This design was run with modified .lib files in place of the original ASAP7 PDK's. Gate delays, capacitances and power were changed (see the excerpt below), so these are not the results of the original ASAP7. The PDK's .lef, .gds and wire RC files are unchanged.

==> config.mk <==
export PLATFORM = asap7
export DESIGN_NAME = alu8
export DESIGN_NICKNAME = d
export VERILOG_FILES = /design/src/rtl/alu8.sv
export SDC_FILE = /design/constraint.sdc
export NUM_CORES = 1
export LEC_CHECK = 0
export BUFFER_PORTS_ARGS = -buffer_cell BUFx4_ASAP7_75t_R
export CORE_MARGIN = 1.5
export CORE_UTILIZATION = 49
export CORNER = TC
export CTS_BUF_LIST = BUFx16f_ASAP7_75t_R
export DETAILED_ROUTE_END_ITERATION = 8
export PLACE_DENSITY = 0.81
export SLEW_MARGIN = 15
export SYNTH_ARGS = -nofsm -noshare
export SYNTH_HDL_FRONTEND = slang
export SYNTH_SLANG_ARGS = --single-unit
export TC_NLDM_LIB_FILES = /design/modified/asap7sc7p5t_AO_RVT_TT_nldm_211120.lib /design/modified/asap7sc7p5t_INVBUF_RVT_TT_nldm_220122.lib /design/modified/asap7sc7p5t_OA_RVT_TT_nldm_211120.lib /design/modified/asap7sc7p5t_SIMPLE_RVT_TT_nldm_211120.lib /design/modified/asap7sc7p5t_SEQ_RVT_TT_nldm_220123.lib
==> constraint.sdc <==
# times in ps, capacitances in fF
create_clock -name clk -period 760 [get_ports clk]
set_input_delay 114 -clock clk [delete_from_list [all_inputs] [get_ports clk]]
set_output_delay 114 -clock clk [all_outputs]
set_load 5 [all_outputs]
==> src/rtl/alu8.sv <==
// 8-bit registered ALU: 16 operations selected by FS, result and N/Zero/C/V/D
// flags captured on the rising clock edge; synchronous active-high reset.
module alu8 #(
    parameter int WIDTH = 8
) (
    input  logic             clk,
    input  logic             rst,
    input  logic [3:0]       FS,
    input  logic [2:0]       SH,
    input  logic [WIDTH-1:0] A,
    input  logic [WIDTH-1:0] B,
    input  logic [WIDTH-1:0] IN,
    input  logic [WIDTH-1:0] INK,
    output logic [WIDTH-1:0] F,
    output logic             N,
    output logic             Zero,
    output logic             C,
    output logic             V,
    output logic             D
);

    typedef enum logic [3:0] {
        OP_PASS = 4'd0,  OP_INC = 4'd1,  OP_ADD = 4'd2,  OP_ADC  = 4'd3,
        OP_SUB  = 4'd4,  OP_DEC = 4'd5,  OP_AND = 4'd6,  OP_OR   = 4'd7,
        OP_XOR  = 4'd8,  OP_NOT = 4'd9,  OP_SHL = 4'd10, OP_SHR  = 4'd11,
        OP_ASR  = 4'd12, OP_ROL = 4'd13, OP_LDIN = 4'd14, OP_LDK = 4'd15
    } op_e;

    op_e              w_op;
    logic [WIDTH-1:0] w_addb;
    logic             w_cin;
    logic [WIDTH-1:0] w_sum;
    logic             w_co;
    logic             w_half;
    logic             w_ovf;
    logic [WIDTH-1:0] w_shl_f, w_shr_f, w_asr_f, w_rol_f;
    logic             w_shl_c, w_shr_c, w_asr_c;
    logic             w_sh_nz;
    logic [WIDTH-1:0] w_f;
    logic             w_c, w_v, w_d;

    logic [WIDTH-1:0] r_f;
    logic             r_n, r_zero, r_c, r_v, r_d;

    assign w_op = op_e'(FS);

    // Every arithmetic op is one adder: A + second addend + carry-in.
    always_comb begin
        w_addb = '0;
        w_cin  = 1'b0;
        unique case (w_op)
            OP_INC:  w_addb = WIDTH'(1);
            OP_ADD:  w_addb = B;
            OP_ADC:  begin w_addb = B;  w_cin = r_c;  end
            OP_SUB:  begin w_addb = ~B; w_cin = 1'b1; end
            OP_DEC:  w_addb = '1;
            default: w_addb = '0;
        endcase
    end

    assign {w_co, w_sum} = {1'b0, A} + {1'b0, w_addb} + {{WIDTH{1'b0}}, w_cin};
    // Carry into bit 4 recovered from the sum bit, avoiding a second nibble adder.
    assign w_half = w_sum[4] ^ A[4] ^ w_addb[4];
    assign w_ovf  = (A[WIDTH-1] == w_addb[WIDTH-1]) && (w_sum[WIDTH-1] != A[WIDTH-1]);

    // One extra bit below/above the operand catches the last bit shifted out.
    assign {w_shl_c, w_shl_f} = {1'b0, A} << SH;
    assign {w_shr_f, w_shr_c} = {A, 1'b0} >> SH;
    assign {w_asr_f, w_asr_c} = $signed({A, 1'b0}) >>> SH;
    assign w_rol_f = (A << SH) | (A >> (WIDTH - int'(SH)));
    assign w_sh_nz = (SH != 3'd0);

    always_comb begin
        w_f = A;
        w_c = 1'b0;
        w_v = 1'b0;
        w_d = 1'b0;
        unique case (w_op)
            OP_PASS: w_f = A;
            OP_INC, OP_ADD, OP_ADC, OP_SUB, OP_DEC: begin
                w_f = w_sum;
                w_c = w_co;
                w_v = w_ovf;
                w_d = w_half;
            end
            OP_AND:  w_f = A & B;
            OP_OR:   w_f = A | B;
            OP_XOR:  w_f = A ^ B;
            OP_NOT:  w_f = ~A;
            OP_SHL:  begin w_f = w_shl_f; w_c = w_sh_nz & w_shl_c; end
            OP_SHR:  begin w_f = w_shr_f; w_c = w_sh_nz & w_shr_c; end
            OP_ASR:  begin w_f = w_asr_f; w_c = w_sh_nz & w_asr_c; end
            OP_ROL:  begin w_f = w_rol_f; w_c = w_sh_nz & w_rol_f[0]; end
            OP_LDIN: w_f = IN;
            OP_LDK:  w_f = INK;
            default: w_f = A;
        endcase
    end

    always_ff @(posedge clk) begin
        if (rst) begin
            r_f    <= '0;
            r_n    <= 1'b0;
            r_zero <= 1'b0;
            r_c    <= 1'b0;
            r_v    <= 1'b0;
            r_d    <= 1'b0;
        end else begin
            r_f    <= w_f;
            r_n    <= w_f[WIDTH-1];
            r_zero <= (w_f == '0);
            r_c    <= w_c;
            r_v    <= w_v;
            r_d    <= w_d;
        end
    end

    assign F    = r_f;
    assign N    = r_n;
    assign Zero = r_zero;
    assign C    = r_c;
    assign V    = r_v;
    assign D    = r_d;

endmodule

==> asap7_excerpts/config.mk <==
# Some lines of asap7/config.mk
# The design's config.mk overrides what is set with ?=.
export DONT_USE_CELLS          = *x1p*_ASAP7* *xp*_ASAP7*
export DONT_USE_CELLS          += SDF* ICG*
export IO_PLACER_H             ?= M4
export IO_PLACER_V             ?= M5
export PLACE_DENSITY ?= 0.60
export MIN_ROUTING_LAYER       ?= M2
export MIN_CLK_ROUTING_LAYER   ?= M4
export MAX_ROUTING_LAYER       ?= M7
==> asap7_excerpts/tech.lef <==
# Some lines of asap7/lef/asap7_tech_1x_201209.lef
LAYER M1
  TYPE ROUTING ;
  DIRECTION VERTICAL ;
  PITCH 0.036 ;
  WIDTH 0.018 ;
END M1
LAYER M2
  TYPE ROUTING ;
  DIRECTION HORIZONTAL ;
  WIDTH 0.018 ;
  PITCH 0.045 0.036 ;
END M2
LAYER M3
  TYPE ROUTING ;
  DIRECTION VERTICAL ;
  PITCH 0.036 ;
  WIDTH 0.018 ;
END M3
LAYER M4
  TYPE ROUTING ;
  DIRECTION HORIZONTAL ;
  PITCH 0.048 ;
  WIDTH 0.024 ;
END M4
LAYER M5
  TYPE ROUTING ;
  DIRECTION VERTICAL ;
  PITCH 0.048 ;
  WIDTH 0.024 ;
END M5
LAYER M6
  TYPE ROUTING ;
  DIRECTION HORIZONTAL ;
  PITCH 0.064 ;
  WIDTH 0.032 ;
END M6
LAYER M7
  TYPE ROUTING ;
  DIRECTION VERTICAL ;
  PITCH 0.064 ;
  WIDTH 0.032 ;
  TYPE ROUTING ;
  DIRECTION VERTICAL ;
END M7
# Some lines of asap7/lef/asap7sc7p5t_28_R_1x_220121a.lef
SITE asap7sc7p5t
  CLASS CORE ;
  SIZE 0.054 BY 0.270 ;
END asap7sc7p5t
==> asap7_excerpts/setRC.tcl <==
# Some lines of asap7/setRC.tcl
# kohm/um and fF/um, for estimates until the routed wires are extracted.
set_layer_rc -layer M2 -resistance 4.62311E-02 -capacitance 1.84542E-01
set_layer_rc -layer M3 -resistance 3.63251E-02 -capacitance 1.53955E-01
set_layer_rc -layer M4 -resistance 2.03083E-02 -capacitance 1.89434E-01
set_layer_rc -layer M5 -resistance 1.93005E-02 -capacitance 1.71593E-01
set_layer_rc -layer M6 -resistance 1.18619E-02 -capacitance 1.76146E-01
set_layer_rc -layer M7 -resistance 1.25311E-02 -capacitance 1.47030E-01
set_wire_rc -signal -resistance 3.23151E-02 -capacitance 1.73323E-01
set_wire_rc -clock -resistance 5.13971E-02 -capacitance 1.44549E-01
==> asap7_excerpts/modified/cells.lib <==
/* modified .lib (not the original values) */
/* An excerpt, not the whole library; the values are the modified ones that the flow read. It holds,
   for a selection of cell families, the type with the most total area after synthesis. Some cells
   of the worst setup path after synthesis are included. Some of that path's arcs have their delay
   table, with only the index points near the path's slews and loads. Of an arc's conditions, only
   those that set its delay on the path are kept. Further tables are examples, with their first few
   index points only. All files have the units and conditions of the first. Everything else is left
   out. */
/* /design/modified/asap7sc7p5t_AO_RVT_TT_nldm_211120.lib (modified) */
library (asap7sc7p5t_AO_RVT_TT_nldm_211120) {
  delay_model : table_lookup;
  capacitive_load_unit (1,ff);
  leakage_power_unit : "1pW";
  time_unit : "1ps";
  voltage_unit : "1V";
  input_threshold_pct_fall : 50;
  input_threshold_pct_rise : 50;
  nom_voltage : 0.7;
  output_threshold_pct_fall : 50;
  output_threshold_pct_rise : 50;
  slew_lower_threshold_pct_fall : 10;
  slew_lower_threshold_pct_rise : 10;
  slew_upper_threshold_pct_fall : 90;
  slew_upper_threshold_pct_rise : 90;
  lu_table_template (delay_template_7x7_x1) {
    variable_1 : input_net_transition;
    variable_2 : total_output_net_capacitance;
  }
  power_lut_template (power_template_7x7_x1) {
    variable_1 : input_transition_time;
    variable_2 : total_output_net_capacitance;
  }
  cell (AO21x1_ASAP7_75t_R) {
    area : 0.08748;
    leakage_power () {
      value : 160.16;
    }
    pin (Y) {
      direction : output;
      function : "(A1 * A2) + (B)";
      max_capacitance : 46.08;
      timing () {
        related_pin : "A1";
        timing_sense : positive_unate;
        timing_type : combinational;
        cell_fall (delay_template_7x7_x1) {
          index_1 ("20, 40");
          index_2 ("0.72, 1.44, 2.88");
          values ( \
            "34.1982, 38.4401, 45.8207", \
            "41.8874, 46.2738, 53.7547" \
          );
        }
      }
      internal_power () {
        related_pin : "B";
        when : "(!A1 * !A2)";
        rise_power (power_template_7x7_x1) {
          index_1 ("5, 10, 20");
          index_2 ("0.72, 1.44, 2.88");
          values ( \
            "0.0535682, 0.0557168, 0.0574759", \
            "0.0513634, 0.0533906, 0.0552143", \
            "0.0492031, 0.0509116, 0.0532131" \
          );
        }
      }
    }
    pin (A1) {
      direction : input;
      capacitance : 0.606067;
    }
    pin (A2) {
      direction : input;
      capacitance : 0.621322;
    }
    pin (B) {
      direction : input;
      capacitance : 0.622103;
    }
  }
}
/* /design/modified/asap7sc7p5t_INVBUF_RVT_TT_nldm_220122.lib (modified) */
library (asap7sc7p5t_INVBUF_RVT_TT_nldm_211120) {
  lu_table_template (delay_template_7x7_x1) {
    variable_1 : input_net_transition;
    variable_2 : total_output_net_capacitance;
  }
  cell (BUFx2_ASAP7_75t_R) {
    area : 0.0729;
    leakage_power () {
      value : 174.625;
    }
    pin (Y) {
      direction : output;
      function : "A";
      max_capacitance : 92.16;
      timing () {
        related_pin : "A";
        timing_sense : positive_unate;
        timing_type : combinational;
        cell_rise (delay_template_7x7_x1) {
          index_1 ("10, 20, 40");
          index_2 ("5.76, 11.52");
          values ( \
            "41.4361, 58.2371", \
            "46.0412, 62.8383", \
            "54.1994, 71.0683" \
          );
        }
      }
    }
    pin (A) {
      direction : input;
      capacitance : 0.59305;
    }
  }
  cell (INVx1_ASAP7_75t_R) {
    area : 0.04374;
    leakage_power () {
      value : 55.7631;
    }
    pin (Y) {
      direction : output;
      function : "!A";
      max_capacitance : 46.08;
      timing () {
        related_pin : "A";
        timing_sense : negative_unate;
        timing_type : combinational;
        cell_rise (delay_template_7x7_x1) {
          index_1 ("5, 10, 20");
          index_2 ("0.72, 1.44, 2.88");
          values ( \
            "12.9164, 18.4031, 29.1262", \
            "16.2678, 21.7217, 32.3751", \
            "21.6793, 28.5523, 39.5778" \
          );
        }
      }
    }
    pin (A) {
      direction : input;
      capacitance : 0.650924;
    }
  }
}
/* /design/modified/asap7sc7p5t_OA_RVT_TT_nldm_211120.lib (modified) */
library (asap7sc7p5t_OA_RVT_TT_nldm_211120) {
  lu_table_template (delay_template_7x7_x1) {
    variable_1 : input_net_transition;
    variable_2 : total_output_net_capacitance;
  }
  power_lut_template (power_template_7x7_x1) {
    variable_1 : input_transition_time;
    variable_2 : total_output_net_capacitance;
  }
  cell (OA211x2_ASAP7_75t_R) {
    area : 0.11664;
    leakage_power () {
      value : 269.358;
    }
    pin (Y) {
      direction : output;
      function : "(A1 * B * C) + (A2 * B * C)";
      max_capacitance : 92.16;
      timing () {
        related_pin : "A1";
        timing_sense : positive_unate;
        timing_type : combinational;
        cell_rise (delay_template_7x7_x1) {
          index_1 ("5, 10");
          index_2 ("1.44, 2.88, 5.76");
          values ( \
            "38.2923, 44.3864, 54.561", \
            "40.3433, 46.4449, 56.6075" \
          );
        }
      }
      internal_power () {
        related_pin : "C";
        when : "(!A1 * A2 * B)";
        rise_power (power_template_7x7_x1) {
          index_1 ("5, 10");
          index_2 ("1.44, 2.88");
          values ( \
            "0.142312, 0.146986", \
            "0.140821, 0.145601" \
          );
        }
      }
    }
    pin (A1) {
      direction : input;
      capacitance : 0.546663;
    }
    pin (A2) {
      direction : input;
      capacitance : 0.578937;
    }
    pin (B) {
      direction : input;
      capacitance : 0.441069;
    }
    pin (C) {
      direction : input;
      capacitance : 0.452988;
    }
  }
}
/* /design/modified/asap7sc7p5t_SIMPLE_RVT_TT_nldm_211120.lib (modified) */
library (asap7sc7p5t_SIMPLE_RVT_TT_nldm_211120) {
  lu_table_template (delay_template_7x7_x1) {
    variable_1 : input_net_transition;
    variable_2 : total_output_net_capacitance;
  }
  cell (AND2x2_ASAP7_75t_R) {
    area : 0.08748;
    leakage_power () {
      value : 176.747;
    }
    pin (Y) {
      direction : output;
      function : "(A * B)";
      max_capacitance : 92.16;
    }
    pin (A) {
      direction : input;
      capacitance : 0.555825;
    }
    pin (B) {
      direction : input;
      capacitance : 0.60527;
    }
  }
  cell (AND5x2_ASAP7_75t_R) {
    area : 0.2916;
    pin (Y) {
      direction : output;
      function : "(A * B * C * D * E)";
      max_capacitance : 368.64;
      timing () {
        related_pin : "E";
        timing_sense : positive_unate;
        timing_type : combinational;
        cell_rise (delay_template_7x7_x1) {
          index_1 ("10, 20, 40");
          index_2 ("5.76, 11.52, 23.04");
          values ( \
            "98.5852, 124.047, 170.136", \
            "102.255, 127.719, 173.82", \
            "108.121, 133.57, 179.664" \
          );
        }
      }
    }
    pin (A) {
      direction : input;
      capacitance : 1.14703;
    }
    pin (B) {
      direction : input;
      capacitance : 1.09132;
    }
    pin (C) {
      direction : input;
      capacitance : 1.12449;
    }
    pin (D) {
      direction : input;
      capacitance : 1.08976;
    }
    pin (E) {
      direction : input;
      capacitance : 1.07517;
    }
  }
  cell (FAx1_ASAP7_75t_R) {
    area : 0.20412;
    leakage_power () {
      value : 358.599;
    }
    pin (CON) {
      direction : output;
      function : "(!A * !B) + (!A * !CI) + (!B * !CI)";
      max_capacitance : 46.08;
      timing () {
        related_pin : "CI";
        timing_sense : negative_unate;
        timing_type : combinational;
        when : "(A * !B)";
        cell_fall (delay_template_7x7_x1) {
          index_1 ("40, 80, 160");
          index_2 ("0.72, 1.44, 2.88, 5.76");
          values ( \
            "31.5297, 38.2858, 49.2313, 70.84", \
            "41.1853, 49.9854, 64.5691, 88.4705", \
            "53.3041, 65.3686, 84.6057, 117.022" \
          );
        }
      }
    }
    pin (SN) {
      direction : output;
      function : "(A * B * !CI) + (A * !B * CI) + (!A * B * CI) + (!A * !B * !CI)";
      max_capacitance : 46.08;
    }
    pin (A) {
      direction : input;
      capacitance : 1.6808;
    }
    pin (B) {
      direction : input;
      capacitance : 1.83697;
    }
    pin (CI) {
      direction : input;
      capacitance : 1.3749;
    }
  }
  cell (NAND2x1_ASAP7_75t_R) {
    area : 0.08748;
    leakage_power () {
      value : 94.8849;
    }
    pin (Y) {
      direction : output;
      function : "(!A) + (!B)";
      max_capacitance : 46.08;
      timing () {
        related_pin : "A";
        timing_sense : negative_unate;
        timing_type : combinational;
        cell_fall (delay_template_7x7_x1) {
          index_1 ("40, 80");
          index_2 ("1.44, 2.88");
          values ( \
            "30.0087, 39.5731", \
            "37.7437, 49.984" \
          );
        }
      }
    }
    pin (A) {
      direction : input;
      capacitance : 0.881263;
    }
    pin (B) {
      direction : input;
      capacitance : 0.881395;
    }
  }
  cell (NOR2x1_ASAP7_75t_R) {
    area : 0.08748;
    leakage_power () {
      value : 95.1928;
    }
    pin (Y) {
      direction : output;
      function : "(!A * !B)";
      max_capacitance : 46.08;
      timing () {
        related_pin : "A";
        timing_sense : negative_unate;
        timing_type : combinational;
        cell_rise (delay_template_7x7_x1) {
          index_1 ("5, 10");
          index_2 ("0.72, 1.44, 2.88");
          values ( \
            "15.0038, 19.5394, 28.4746", \
            "17.4345, 22.0059, 30.9876" \
          );
        }
      }
    }
    pin (A) {
      direction : input;
      capacitance : 1.12152;
    }
    pin (B) {
      direction : input;
      capacitance : 1.13924;
    }
  }
  cell (OR3x1_ASAP7_75t_R) {
    area : 0.08748;
    leakage_power () {
      value : 168.925;
    }
    pin (Y) {
      direction : output;
      function : "(A) + (B) + (C)";
      max_capacitance : 46.08;
    }
    pin (A) {
      direction : input;
      capacitance : 0.715726;
    }
    pin (B) {
      direction : input;
      capacitance : 0.669205;
    }
    pin (C) {
      direction : input;
      capacitance : 0.669551;
    }
  }
  cell (OR4x1_ASAP7_75t_R) {
    area : 0.10206;
    pin (Y) {
      direction : output;
      function : "(A) + (B) + (C) + (D)";
      max_capacitance : 46.08;
      timing () {
        related_pin : "C";
        timing_sense : positive_unate;
        timing_type : combinational;
        cell_fall (delay_template_7x7_x1) {
          index_1 ("5, 10, 20");
          index_2 ("0.72, 1.44");
          values ( \
            "65.8308, 73.2677", \
            "67.7504, 75.1998", \
            "71.45, 78.9272" \
          );
        }
      }
    }
    pin (A) {
      direction : input;
      capacitance : 0.721372;
    }
    pin (B) {
      direction : input;
      capacitance : 0.667745;
    }
    pin (C) {
      direction : input;
      capacitance : 0.66281;
    }
    pin (D) {
      direction : input;
      capacitance : 0.686351;
    }
  }
  cell (XNOR2x2_ASAP7_75t_R) {
    area : 0.16038;
    leakage_power () {
      value : 238.902;
    }
    pin (Y) {
      direction : output;
      function : "(A * B) + (!A * !B)";
      max_capacitance : 92.16;
      timing () {
        related_pin : "A";
        timing_sense : positive_unate;
        timing_type : combinational;
        when : "B";
        cell_rise (delay_template_7x7_x1) {
          index_1 ("5, 10, 20");
          index_2 ("1.44, 2.88");
          values ( \
            "26.1426, 30.5545", \
            "27.521, 31.9323", \
            "30.2048, 34.6016" \
          );
        }
      }
    }
    pin (A) {
      direction : input;
      capacitance : 0.982382;
    }
    pin (B) {
      direction : input;
      capacitance : 0.949751;
    }
  }
}
/* /design/modified/asap7sc7p5t_SEQ_RVT_TT_nldm_220123.lib (modified) */
library (asap7sc7p5t_SEQ_RVT_TT_nldm_220123) {
  lu_table_template (delay_template_7x7) {
    variable_1 : input_net_transition;
    variable_2 : total_output_net_capacitance;
  }
  power_lut_template (passive_power_template_7x1) {
    variable_1 : input_transition_time;
  }
  cell (DFFHQNx1_ASAP7_75t_R) {
    area : 0.2916;
    leakage_power () {
      value : 346.903;
    }
    pin (QN) {
      direction : output;
      function : "IQN";
      max_capacitance : 46.08;
      timing () {
        related_pin : "CLK";
        timing_sense : non_unate;
        timing_type : rising_edge;
        cell_rise (delay_template_7x7) {
          index_1 ("5, 10, 20");
          index_2 ("0.72, 1.44");
          values ( \
            "93.7712, 103.517", \
            "97.2226, 106.979", \
            "103.739, 113.499" \
          );
        }
      }
    }
    pin (CLK) {
      direction : input;
      capacitance : 0.574431;
      internal_power () {
        when : "(!D * !QN)";
        fall_power (passive_power_template_7x1) {
          index_1 ("5, 10");
          values ( \
            "0.539407, 0.536181" \
          );
        }
      }
    }
    pin (D) {
      direction : input;
      capacitance : 0.676175;
    }
    ff (IQN,IQNN) {
      clocked_on : "CLK";
      next_state : "!D";
    }
  }
}
Results with the modified .lib:
Word-level counts from Yosys, hierarchy flattened
Index checks and enable logic that the tools add are counted.
- multiplexer cells: 4
- bitwise logic cells: 13
- reductions and logical operators: 7
- $mul: 0
- magnitude comparators: 0
- equal/unequal tests: 17
- add/subtract/negate cells: 3
- divide/modulo/power cells: 0
- shift-type cells: 5
- operators with widths (cell ; number):
    one-hot mux 8 bit (12 select lines) ; 1
    == test 4 bit, second input constant ; 8
    one-hot mux 8 bit (4 select lines) ; 1
    >> shifter 8 x 32 -> 8 bit ; 1
    == test 4 x 3 -> 1 bit, second input constant ; 4
    NOT 8 bit ; 2
    bitwise OR 8 bit ; 2
    adder 8 x 8 -> 9 bit ; 1
    adder 9 x 1 -> 9 bit ; 1
    << shifter 8 x 3 -> 9 bit ; 1
    >> shifter 9 x 3 -> 9 bit ; 1
    >>> shifter 9 x 3 -> 9 bit ; 1
    AND 8 bit ; 1
    == test 4 x 2 -> 1 bit, second input constant ; 2
    logical NOT 8 bit ; 1
    << shifter 8 x 3 -> 8 bit ; 1
    XOR 8 bit ; 1
    one-hot mux 1 bit (5 select lines) ; 1
    OR reduction 5 bit ; 1
    subtractor 4 x 3 -> 5 bit, first input constant ; 1
    AND 1 bit ; 4
    == test 4 x 1 -> 1 bit, second input constant ; 1
    logical NOT 4 bit ; 1
    OR reduction 2 bit ; 2
    other kinds (7) ; 8
- output and inout port bits: 13
- RAM bits: 0
- bits in latches: 0
- ROM bits: 0
- input bits: 41
- register bits: 13
- memories: 0

Logic depth before layout (Yosys ltp)
- depth in word-level cells: 7
- mapped depth: 14
- gate-level depth less buffers: 13

Worst setup path before layout
No wires, ideal clock.
- path type: input port to flip-flop
- from: input FS[3]
- to: register r_zero, in the netlist Zero
- required time: 721.4 ps
- data arrival time: 803.1 ps
- stages: 13
- slack: -81.7 ps
- path through: INVx1 BUFx2 BUFx3 BUFx2 NAND2x1 FAx1 FAx1 INVx1 AO21x1 OR4x1 AOI21x1 AND5x1 AND5x2
- cells in the longest elaborated chain, start to end: 7
- RTL lines (element ; line ; source):
    from (decl) ; 8 ; input logic [3:0] FS,
    == test 4 x 2 -> 1 bit ; 51, 78 ;
    OR reduction 2 bit (no line) ; - ;
    one-hot mux 8 bit (4 select lines) ; 51 ; unique case (w_op)
    adder 8 x 8 -> 9 bit ; 61 ; assign {w_co, w_sum} = {1'b0, A} + {1'b0, w_addb} + {{WIDTH{1'b0}}, w_cin};
    adder 9 x 1 -> 9 bit ; 61 ;
    one-hot mux 8 bit (12 select lines) * ; 78 ; unique case (w_op)
    logical NOT 8 bit * ; 111 ; r_zero <= (w_f == '0);
    to (signal assigned) ; 111 ;
    to (decl) ; 43 ; logic r_n, r_zero, r_c, r_v, r_d;
Every way passes the cells marked *; elsewhere a longest branch is shown, timed or not.
A chain may end at the register's enable or synchronous reset.

Worst setup path in the final report
- from: input FS[2]
- to: register r_zero, in the netlist Zero
Same word-level chain as after synthesis.

Use of the excerpt's cells after synthesis
- instances and area (cell ; number ; area of all instances (um2)):
    OA211x2 ; 31 ; 3.616
    DFFHQNx1 ; 12 ; 3.499
    AO21x1 ; 39 ; 3.412
    AND2x2 ; 28 ; 2.449
    NOR2x1 ; 22 ; 1.925
    BUFx2 ; 25 ; 1.822
    INVx1 ; 40 ; 1.750
    NAND2x1 ; 15 ; 1.312
    OR3x1 ; 15 ; 1.312
    OR4x1 ; 5 ; 0.510
    XNOR2x2 ; 3 ; 0.481
    FAx1 ; 2 ; 0.408
    AND5x2 ; 1 ; 0.292
    other types (32) ; 159 ; 18.998
    total ; 397 ; 41.786

Slew, load and delay along the worst setup path after synthesis
No wires, ideal clock.
- path type: input port to flip-flop
- input arrival: 114.0 ps
- arc by arc (cell ; pins ; edges ; slew at the input (ps) ; fanout ; load (fF) ; cell delay (ps)):
    INVx1 ; A to Y ; fall to rise ; 0.0 ; 2 ; 1.22 ; 13.4
    BUFx2 ; A to Y ; rise to rise ; 23.1 ; 10 ; 5.77 ; 47.3
    BUFx3 ; A to Y ; rise to rise ; 42.4 ; 10 ; 7.07 ; 50.5
    BUFx2 ; A to Y ; rise to rise ; 37.1 ; 10 ; 6.37 ; 54.8
    NAND2x1 ; A to Y ; rise to fall ; 46.6 ; 1 ; 1.84 ; 34.0
    FAx1 ; B to CON ; fall to rise ; 36.1 ; 3 ; 2.50 ; 57.4
    FAx1 ; CI to CON ; rise to fall ; 85.0 ; 2 ; 1.58 ; 52.4
    FAx1 ; CON to SN ; fall to rise ; 63.0 ; 1 ; 0.65 ; 32.3
    INVx1 ; A to Y ; rise to fall ; 57.4 ; 1 ; 0.60 ; 26.4
    AO21x1 ; A1 to Y ; fall to fall ; 30.2 ; 1 ; 0.66 ; 37.8
    OR4x1 ; C to Y ; fall to fall ; 16.6 ; 1 ; 1.23 ; 75.5
    AOI21x1 ; B to Y ; fall to rise ; 32.4 ; 2 ; 1.68 ; 31.2
    AND5x1 ; D to Y ; rise to rise ; 37.5 ; 1 ; 1.08 ; 90.4
    AND5x2 ; E to Y ; rise to rise ; 39.5 ; 1 ; 0.68 ; 85.5
- data arrival time: 803.1 ps
- required time: 721.4 ps
- slack: -81.7 ps

Results with the modified .lib:
==> results.json <==
{
  "crit_chain": "BUFx4f -> INVx5 -> AND2x4 -> AO32x1 -> NAND2x1 -> FAx1 -> FAx1 -> INVx1 -> AO21x1 -> OR4x1 -> AOI21x1 -> AND5x1 -> AND5x2",
  "whs_path_depth": 2,
  "cts_sinks": 12,
  "crit_end": "Zero",
  "synth_nets": 440,
  "viasPerCell": 7.95,
  "p_per_area_mw_per_mm2": 2060,
  "max_slew_margin_pct": 42.4,
  "reg2reg_depth": 11,
  "timing.rr.start": "C",
  "grt_setup_unrepaired": "true",
  "cp_common_cell": "FAx1",
  "num_vias": 4262,
  "cp.arrival_ps": 778,
  "crit_path_end_kind": "flop",
  "syn_area_sq_um": 41.8,
  "drc": 0,
  "wl_m3_um": 602,
  "antenna_cells": 0,
  "cp-startpoint": "FS[2]",
  "required_ps": 783,
  "path_depth": 13,
  "seq_area_frac_synth_pct": 8.37,
  "htreeDepth": 1,
  "path_max_fanout": 7,
  "setup_viol": 0,
  "routed_wl_mm": 1.19,
  "gp_congestion": 0.576,
  "grt_usage_pct": 9.28,
  "gr-total-overflow": 0,
  "wire_per_inst_um": 2.22,
  "fin_crit_sh_pct": 99.3,
  "maxCapViolations": 0,
  "status": "completed",
  "drt_iter0_drc": 174,
  "ant_nets": 0,
  "max_stage_delay_ps": 101,
  "die_w_um": 12.2,
  "grt_pass1_wl_mm": 1.84,
  "fp-row-count": 33,
  "fin_worst_skew_ps": 1.41,
  "nNetsFinal": 514,
  "grt_max_degree": 27,
  "dieArea_sq_um": 150,
  "fmax_mhz": 1320,
  "portBuffers": 53,
  "r2r-end": "Zero",
  "totalPowerFinal_mw": 0.107,
  "io_pins": 54,
  "rrSetupSlack_ps": 6,
  "cts_root_buf": "BUFx16f",
  "dr.pass1.iters": 4,
  "clkTransAtPathRegs_ps": 13,
  "setup_slack_ps": 5.13,
  "wl_m2_um": 384,
  "syn_area_per_cell_sq_um": 0.105,
  "criticalPathCategory": "in2reg",
  "max_slew.worst_pin.slew_ps": 184,
  "drive_gt1_share_pct": 49.1,
  "place_hpwl_um": 991,
  "final.min_clock_period_ps": 755,
  "clk_latency_ps": 53,
  "ir_drop_v": 0.00124,
  "die_y_um": 12.2,
  "cpLargestDelayFamily": "simple AND/OR/NAND/NOR gates",
  "critPathBufInv": 3,
  "yosysUniqueCellTypes": 45,
  "grt_pass1_vias": 3826,
  "clk_path_buf_depth": 2,
  "critPathLaunchType": "input port",
  "core-area_sq_um": 81.8,
  "p_leak_nw": 65.7,
  "hp-class": "in2reg",
  "dpl_worst_slack_ps": -57.8,
  "hold_viol": 0,
  "cts_buffers": 3,
  "yosysWarningCount": 1,
  "highest_layer": "M5",
  "maxSlewViolCount": 0,
  "area_delta_synth_final_pct": 24.8,
  "synthCells": 397,
  "cts_tree": "built",
  "start_util_pct": 51.1,
  "cp_slowest_cell": "FAx1",
  "route.m4.wl_um": 164,
  "ys_ff_latch": 12
}
==> area by class of cell <==
type,count,area [sq um]
well taps,66,1.92
fillers,440,29.6
flip-flops and latches,12,3.50
repair buffers,101,9.74
multi-input cells,311,34.0
clock buffers,3,0.962
clock inverters,1,0.0583
inverters,42,1.95
==> how the worst min path moves through the flow <==
stage                     slack, ps  start    to
final                           108    rst  F[7]
after global routing            109    rst  F[4]
after CTS                       107    rst  F[5]
after detailed placement        169    rst  F[5]
after global placement          168    rst  F[7]
after floorplan                 171    rst  F[7]
==> layer usage <==
| metal | GRT usage [%] | vias to the layer above |
|---|---|---|
| M1 | - | 1623 |
| M2 | 19.9 | 2227 |
| M7 | 0 | - |
| M4 | 2.71 | 43 |
| M6 | 0 | 0 |
| M3 | 19.7 | 369 |
| M5 | 2.22 | 0 |
==> worst reg2reg max path: stages, from the launching register on <==
cell and delay (ps):
DFFHQNx1 106, INVx2 37, AO32x1 48, NAND2x1 29, FAx1 67, FAx1 102
INVx1 28, AO21x1 38, OR4x1 74, AOI21x1 31, AND5x1 92, AND5x2 75
==> where the power goes <==
group | leakage (nW) | switching (mW) | internal, mW
clock network | 2.02 | 0.00972 | 0.0146
logic | 59.6 | 0.0396 | 0.0230
registers | 4.06 | 0.000441 | 0.0199
==> per-stage QoR <==
| step | hold WS [ps] | instances | area (sq um) | TNS, ps | util, % |
|---|---|---|---|---|---|
| floorplan | 171 | 397 | 42.4 | -20.3 | - |
| global placement | 168 | 530 | 50.9 | -116 | 62.2 |
| detailed placement | 169 | 530 | 50.9 | -159 | 62.2 |
| CTS | 107 | 534 | 51.9 | 0 | 63.5 |
| global route | 109 | 536 | 52.2 | -25.3 | 63.8 |
| finish | 108 | 536 | 52.2 | 0 | 63.8 |
==> kinds of logic after synthesis <==
kind of cell / Yosys count / share of synthesized area, %
AOI/OAI and AO/OA: 166 / 46.4
xor gates and xnor gates: 6 / 2.30
adders and majority gates: 5 / 1.92
buffers and inverters: 74 / 10.5
DFF: 12 / 8.37
and+or+nand+nor: 134 / 30.5
==> cells in the mapped netlist, drive strengths merged <==
library cell / number / area (sq um)
FA: 2 / 0.408
NAND2: 15 / 1.31
XOR2: 3 / 0.481
AO21: 39 / 3.41
OR3: 15 / 1.31
DFFHQN: 12 / 3.50
OA21: 27 / 2.76
AOI211: 4 / 0.700
AO222: 1 / 0.175
AND4: 10 / 1.04
OA31: 1 / 0.219
OA22: 3 / 0.437
OA211: 31 / 3.62
AOI21: 10 / 1.17
AND3: 20 / 1.76
XNOR2: 3 / 0.481
AND2: 29 / 2.60
AOI22: 1 / 0.146
NOR2: 24 / 2.22
OAI21: 7 / 0.816
BUF: 32 / 2.52
AO31: 1 / 0.233
AOI221: 1 / 0.204
MAJ: 3 / 0.394
AO22: 6 / 0.787
OR4: 5 / 0.510
AO33: 1 / 0.146
NOR3: 3 / 0.481
INV: 42 / 1.87
NAND3: 2 / 0.321
OR2: 9 / 0.787
AND5: 2 / 0.408
OA222: 1 / 0.175
AO32: 15 / 1.75
AO211: 2 / 0.467
AO221: 15 / 2.19
==> state kept, by name, summed over array words and instances, names as in the netlist <==
signal / flops
C: 1
D: 1
F: 8
V: 1
Zero: 1
==> timing repair <==
item                                    in CTS  in global routing
setup buffers                                0                  2
hold buffers                                 0                  0
endpoints found under the setup margin       0                  3
gates resized for setup                      0                  3
==> cells in the final DEF, fill, tap and decap left out, drive strengths merged, types with 2 or more instances in the layout <==
master  synthesis  final
NOR3            3      3
AND5            2      2
INV            42     43
AO221          15     15
AND4           10     10
OAI21           7      7
NAND2          15     15
FA              2      2
AO22            6      6
XNOR2           3      3
MAJ             3      3
OA211          31     31
AND3           20     20
NOR2           24     24
OA21           27     27
AOI21          10     10
DFFHQN         12     12
AO211           2      2
AOI211          4      4
OR3            15     15
AO21           39     39
XOR2            3      3
OR2             9      9
AND2           29     29
OA22            3      3
BUF            32    104
NAND3           2      2
AO32           15     15
OR4             5      5
Note: power is estimated with default switching activity, not from simulation.
